==> src/rtl/iram_loader_if.sv <==
// Bus between the boot/host link and the IRAM loader: load control, word stream,
// IRAM write port and completion status.
interface iram_loader_if #(
    parameter int unsigned DATA_W = 9,
    parameter int unsigned ADDR_W = 9
);
    logic              start;
    logic              abort;
    logic [ADDR_W-1:0] base_addr;
    logic [ADDR_W:0]   length;
    logic              in_valid;
    logic [DATA_W-1:0] in_data;
    logic              in_ready;
    logic              mem_write;
    logic [ADDR_W-1:0] mem_addr;
    logic [DATA_W-1:0] mem_din;
    logic              busy;
    logic              done;
    logic              error;
    logic [DATA_W-1:0] checksum;

    modport master (
        output start, abort, base_addr, length, in_valid, in_data,
        input  in_ready, mem_write, mem_addr, mem_din, busy, done, error, checksum
    );

    modport slave (
        input  start, abort, base_addr, length, in_valid, in_data,
        output in_ready, mem_write, mem_addr, mem_din, busy, done, error, checksum
    );
endinterface

==> src/rtl/iram_loader.sv <==
// Streams instruction words into consecutive IRAM locations from a base address,
// reporting completion with a pulse and a running modular checksum.
module iram_loader #(
    parameter int unsigned DATA_W = 9,
    parameter int unsigned ADDR_W = 9
) (
    input logic         clk,
    input logic         rst,
    iram_loader_if.slave bus
);
    localparam int unsigned LEN_W = ADDR_W + 1;
    localparam int unsigned DEPTH = 2 ** ADDR_W;

    typedef enum logic [1:0] {
        IDLE   = 2'd0,
        LOAD   = 2'd1,
        FINISH = 2'd2
    } state_t;

    state_t            state;
    logic [ADDR_W-1:0] base;
    logic [LEN_W-1:0]  len;
    logic [LEN_W-1:0]  k;
    logic              wr;
    logic [ADDR_W-1:0] wr_addr;
    logic [DATA_W-1:0] wr_data;
    logic              done_p;
    logic              err;
    logic [DATA_W-1:0] sum;
    logic              ready;
    logic              hs;

    // in_ready depends only on state and abort so the source may wait on it
    assign ready = (state == LOAD) && !bus.abort;
    assign hs    = bus.in_valid && ready;

    always_ff @(posedge clk) begin
        if (rst) begin
            state   <= IDLE;
            base    <= '0;
            len     <= '0;
            k       <= '0;
            wr      <= 1'b0;
            wr_addr <= '0;
            wr_data <= '0;
            done_p  <= 1'b0;
            err     <= 1'b0;
            sum     <= '0;
        end else begin
            wr     <= 1'b0;
            done_p <= 1'b0;
            unique case (state)
                IDLE: begin
                    if (bus.start) begin
                        base <= bus.base_addr;
                        len  <= bus.length;
                        k    <= '0;
                        sum  <= '0;
                        if (bus.length == '0 || bus.length > LEN_W'(DEPTH)) begin
                            err    <= 1'b1;
                            done_p <= 1'b1;
                        end else begin
                            err   <= 1'b0;
                            state <= LOAD;
                        end
                    end
                end
                LOAD: begin
                    if (bus.abort) begin
                        state <= IDLE;
                    end else if (hs) begin
                        // address arithmetic is ADDR_W wide, so it wraps at DEPTH
                        wr      <= 1'b1;
                        wr_addr <= base + k[ADDR_W-1:0];
                        wr_data <= bus.in_data;
                        sum     <= sum + bus.in_data;
                        k       <= k + LEN_W'(1);
                        if (k == len - LEN_W'(1)) begin
                            state <= FINISH;
                        end
                    end
                end
                FINISH: begin
                    state <= IDLE;
                    if (!bus.abort) begin
                        done_p <= 1'b1;
                    end
                end
                default: state <= IDLE;
            endcase
        end
    end

    assign bus.in_ready  = ready;
    assign bus.mem_write = wr;
    assign bus.mem_addr  = wr_addr;
    assign bus.mem_din   = wr_data;
    assign bus.busy      = (state != IDLE);
    assign bus.done      = done_p;
    assign bus.error     = err;
    assign bus.checksum  = sum;
endmodule

==> src/flat_wrapper.sv <==
// flat-port wrapper written by rule: the top's interface ports become plain ports
module iram_loader_flat 
#(
    parameter int unsigned DATA_W = 9,
    parameter int unsigned ADDR_W = 9
)
  (clk, rst, bus_start, bus_abort, bus_base_addr, bus_length, bus_in_valid, bus_in_data, bus_in_ready, bus_mem_write, bus_mem_addr, bus_mem_din, bus_busy, bus_done, bus_error, bus_checksum);
  iram_loader_if #(.DATA_W(DATA_W), .ADDR_W(ADDR_W)) bus_i ();
  input logic clk;
  input logic rst;
  input wire logic [$bits(bus_i.start)-1:0] bus_start;
  input wire logic [$bits(bus_i.abort)-1:0] bus_abort;
  input wire logic [$bits(bus_i.base_addr)-1:0] bus_base_addr;
  input wire logic [$bits(bus_i.length)-1:0] bus_length;
  input wire logic [$bits(bus_i.in_valid)-1:0] bus_in_valid;
  input wire logic [$bits(bus_i.in_data)-1:0] bus_in_data;
  output wire logic [$bits(bus_i.in_ready)-1:0] bus_in_ready;
  output wire logic [$bits(bus_i.mem_write)-1:0] bus_mem_write;
  output wire logic [$bits(bus_i.mem_addr)-1:0] bus_mem_addr;
  output wire logic [$bits(bus_i.mem_din)-1:0] bus_mem_din;
  output wire logic [$bits(bus_i.busy)-1:0] bus_busy;
  output wire logic [$bits(bus_i.done)-1:0] bus_done;
  output wire logic [$bits(bus_i.error)-1:0] bus_error;
  output wire logic [$bits(bus_i.checksum)-1:0] bus_checksum;
  assign bus_i.start = bus_start;
  assign bus_i.abort = bus_abort;
  assign bus_i.base_addr = bus_base_addr;
  assign bus_i.length = bus_length;
  assign bus_i.in_valid = bus_in_valid;
  assign bus_i.in_data = bus_in_data;
  assign bus_in_ready = bus_i.in_ready;
  assign bus_mem_write = bus_i.mem_write;
  assign bus_mem_addr = bus_i.mem_addr;
  assign bus_mem_din = bus_i.mem_din;
  assign bus_busy = bus_i.busy;
  assign bus_done = bus_i.done;
  assign bus_error = bus_i.error;
  assign bus_checksum = bus_i.checksum;
  iram_loader #(.DATA_W(DATA_W), .ADDR_W(ADDR_W)) u_core (.clk(clk), .rst(rst), .bus(bus_i));
endmodule
==> config.mk <==
export PLATFORM = asap7
export DESIGN_NAME = iram_loader_flat
export DESIGN_NICKNAME = d
export VERILOG_FILES = /design/src/rtl/iram_loader_if.sv /design/src/rtl/iram_loader.sv /design/src/flat_wrapper.sv
export SDC_FILE = /design/constraint.sdc
export NUM_CORES = 1
export LEC_CHECK = 0
export BUFFER_PORTS_ARGS = -buffer_cell BUFx3_ASAP7_75t_R
export CAP_MARGIN = 40
export CORE_UTILIZATION = 40
export CORNER = TC
export CTS_CLUSTER_SIZE = 16
export DETAILED_ROUTE_END_ITERATION = 7
export GPL_TIMING_DRIVEN = 0
export PLACE_DENSITY = 0.58
export SYNTH_ARGS = -nofsm -noshare
export SYNTH_HDL_FRONTEND = slang
export SYNTH_SLANG_ARGS = --single-unit
==> constraint.sdc <==
# times in ps, capacitances in fF
create_clock -name clk -period 690 [get_ports clk]
set_input_delay 34.5 -clock clk [delete_from_list [all_inputs] [get_ports clk]]
set_output_delay 34.5 -clock clk [all_outputs]
set_load 2 [all_outputs]
==> run summary <==
hold path depth = 2
Power per Cell Area = 3876 nW/µm²
GRT Total Usage = 7.414%
P_leak = 57.28 nW
crit-path max FO = 7
Cell variety after synth = 34
htree depth = 3
Buffers on Ports = 64
fin nets = 509
Die X-Extent = 13.21 µm
vias in the first global route = 3413
mean area per synthesized cell = 0.1303 µm²
status = finished, final reports clean
r2r worst-path depth = 14
CP startpoint kind = register
Crit. End Element = register
Final setup viols = 0
Setup CP Type = register to register
drt drc = 0
P_sw = 60.82 µW
# diodes = 0
Die Ht = 13.21 µm
starting DRC count in detailed routing = 61
final critical-path required period = 412.8 ps
GP Congestion = 0.5491
VDD IR-drop max = 1657 µV
post_cts resized = 0
clock share of power = 32.9%
Detailed Route WL = 1.044 mm
Clock Skew = 3.231 ps
Worst Tran Pin Value = 78.06 ps
Post-DRT Antenna Nets = 0
Detailed Routing Iterations Pass 1 = 3
drt wl/cell = 1.878 µm
Clock Latency Late Sink = 61 ps
CTS Buf Count = 9
largest net degree at the start of global routing = 11
via count = 3630
endpoints failing hold = 0
first-pass GRT wire length = 1.637 mm
# hold bufs at CTS = 2
Synth Warn # = 1
Post-synth top flop = DFFHQNx1
Slew Limit Fails = 0
Pint = 173.7 µW
RSZ-0062 raised after global routing = false
root buffer cell = BUFx4
post-synthesis cell count = 386
Clk pin slew, worst setup/hold paths = 20 ps
vias per cell = 6.529
total global routing overflow = 0
CTS tree = built
Rows = 41
Worst EP arrival = 462 ps
DP HPWL = 808.5 µm
asr flop ratio synth = 0%
Post-Syn Area = 50.30 µm²
Num Clock Sinks = 61
setup bufs post-CTS = 0
min-delay worst type = input port to register
Total Neg Setup Slack = 0 ps
syn nets = 426
Switching Share = 25.93%
worst path required time = 739 ps
# IOs = 65
Seq cells post-synth = 61
Slew HR = 75.61%
Seq/Total Area, Yosys = 35.36%
Comb power frac = 18.9%
fmax = 2423 MHz
Tcrit/Tclk final = 59.82%
sequential share of power = 48.2%
Layout area overhead = 20.32%
core area = 123.7 µm²
die area = 174.6 µm²
WHS = 3.938 ps
Max Cap Violations = 0
clk buf depth = 2
share of cells above drive strength 1 = 48.10%
Initial Util = 40.65%
## area by class of cell
class | instances | area (µm²)
Inverter | 56 | 2.449
Fill cell | 631 | 63.22
Sequential cell | 61 | 17.79
Multi-Input combinational cell | 247 | 28.45
Clock buffer | 16 | 1.648
Timing Repair Buffer | 72 | 6.182
Buffer | 22 | 1.618
Tap cell | 82 | 2.391
## worst max-delay path: stages, from the launching register on
cell and delay [ps]:
DFFHQNx1 51, BUFx2 31, NOR2x1 21, FAx1 23
INVx1 18, FAx1 23, INVx1 18, FAx1 32
INVx1 20, FAx1 35, MAJx2 33, MAJx2 24
XNOR2x2 35, NAND2x1 9, OA211x2 28
## Yosys cell counts (all sizes together) (7+ instances only)
cell type | number | area [µm²]
OAI21 | 8 | 0.9331
OA211 | 44 | 5.132
AND3 | 14 | 1.239
OR2 | 14 | 1.225
INV | 56 | 2.449
AO21 | 13 | 1.137
XOR2 | 12 | 1.925
BUF | 22 | 1.618
DFFHQN | 61 | 17.79
OR3 | 17 | 1.487
FA | 7 | 1.429
AND2 | 11 | 0.9623
NAND2 | 27 | 2.362
NOR2 | 10 | 0.9331
MAJ | 8 | 1.050
XNOR2 | 20 | 3.208
## routing by layer
metal,vias to the layer above,GRT usage (%),wire length (µm)
M7,-,0,0
M6,0,0,0
M5,0,2.812,37
M4,42,2.124,60
M3,160,14.45,494
M2,1965,16.95,452
M1,1463,-,-
## registers in the layout (all words and copies together), names as in the netlist
signal,flops
u_core.bus.checksum,9
u_core.k,10
u_core.bus.mem_addr,9
u_core.len,10
u_core.state,2
u_core.base,9
u_core.bus.mem_write,1
u_core.bus.error,1
u_core.bus.mem_din,9
u_core.bus.done,1
## final timing paths
path                                from                     end  slack, ps
hold / removal             bus_length[4]           u_core.len[4]          4
setup / recovery             u_core.k[0]  u_core.bus.mem_addr[7]        277
setup reg to reg             u_core.k[0]  u_core.bus.mem_addr[7]        277
hold reg to reg   u_core.bus.mem_addr[8]  u_core.bus.mem_addr[8]         66
## metrics by stage
| step | power (mW) | instance area, µm² | cells | worst slack (ps) | utilization, % |
|---|---|---|---|---|---|
| after global placement | 0.1606 | 58.29 | 532 | 277.5 | 47.11 |
| after global routing | 0.2418 | 60.52 | 556 | 263.6 | 48.91 |
| final | 0.2346 | 60.52 | 556 | 277.2 | 48.91 |
| after detailed placement | 0.1608 | 58.29 | 532 | 273.9 | 47.11 |
| after floorplan | 0.1489 | 50.30 | 386 | 292.2 | - |
| after CTS | 0.2353 | 60.08 | 550 | 275.5 | 48.56 |
## layout by cell type, fill, tap and decap left out, types with 12 or more instances in the layout
cell,synthesis,layout
XOR2x2,12,12
OA211x2,44,44
BUFx2,21,33
OR3x1,17,17
AND3x1,13,13
NAND2x1,27,27
INVx1,56,56
OR2x2,14,14
DFFHQNx1,61,61
BUFx3,1,65
AO21x1,13,13
XNOR2x2,20,20
## logic make-up (layout without fill, tap and decap cells)
| logic type | Yosys count | after routing | synth area share (%) |
|---|---|---|---|
| simple gates | 114 | 114 | 21.36 |
| fa+ha+maj | 15 | 15 | 4.928 |
| flops | 61 | 61 | 35.36 |
| buf+inv | 78 | 166 | 8.087 |
| compound gates | 86 | 86 | 20.06 |
| xor+xnor | 32 | 32 | 10.20 |
## power groups by stage
| stage | Sequential [mW] | Combinational (mW) | Clock [mW] |
|---|---|---|---|
| floorplan | 0.117 | 0.0321 | 0 |
| global placement | 0.117 | 0.0435 | 0 |
| detailed placement | 0.117 | 0.0436 | 0 |
| CTS | 0.113 | 0.0440 | 0.0782 |
| global route | 0.113 | 0.0465 | 0.0821 |
| finish | 0.113 | 0.0443 | 0.0773 |
Note: power is estimated with default switching activity, not from simulation.
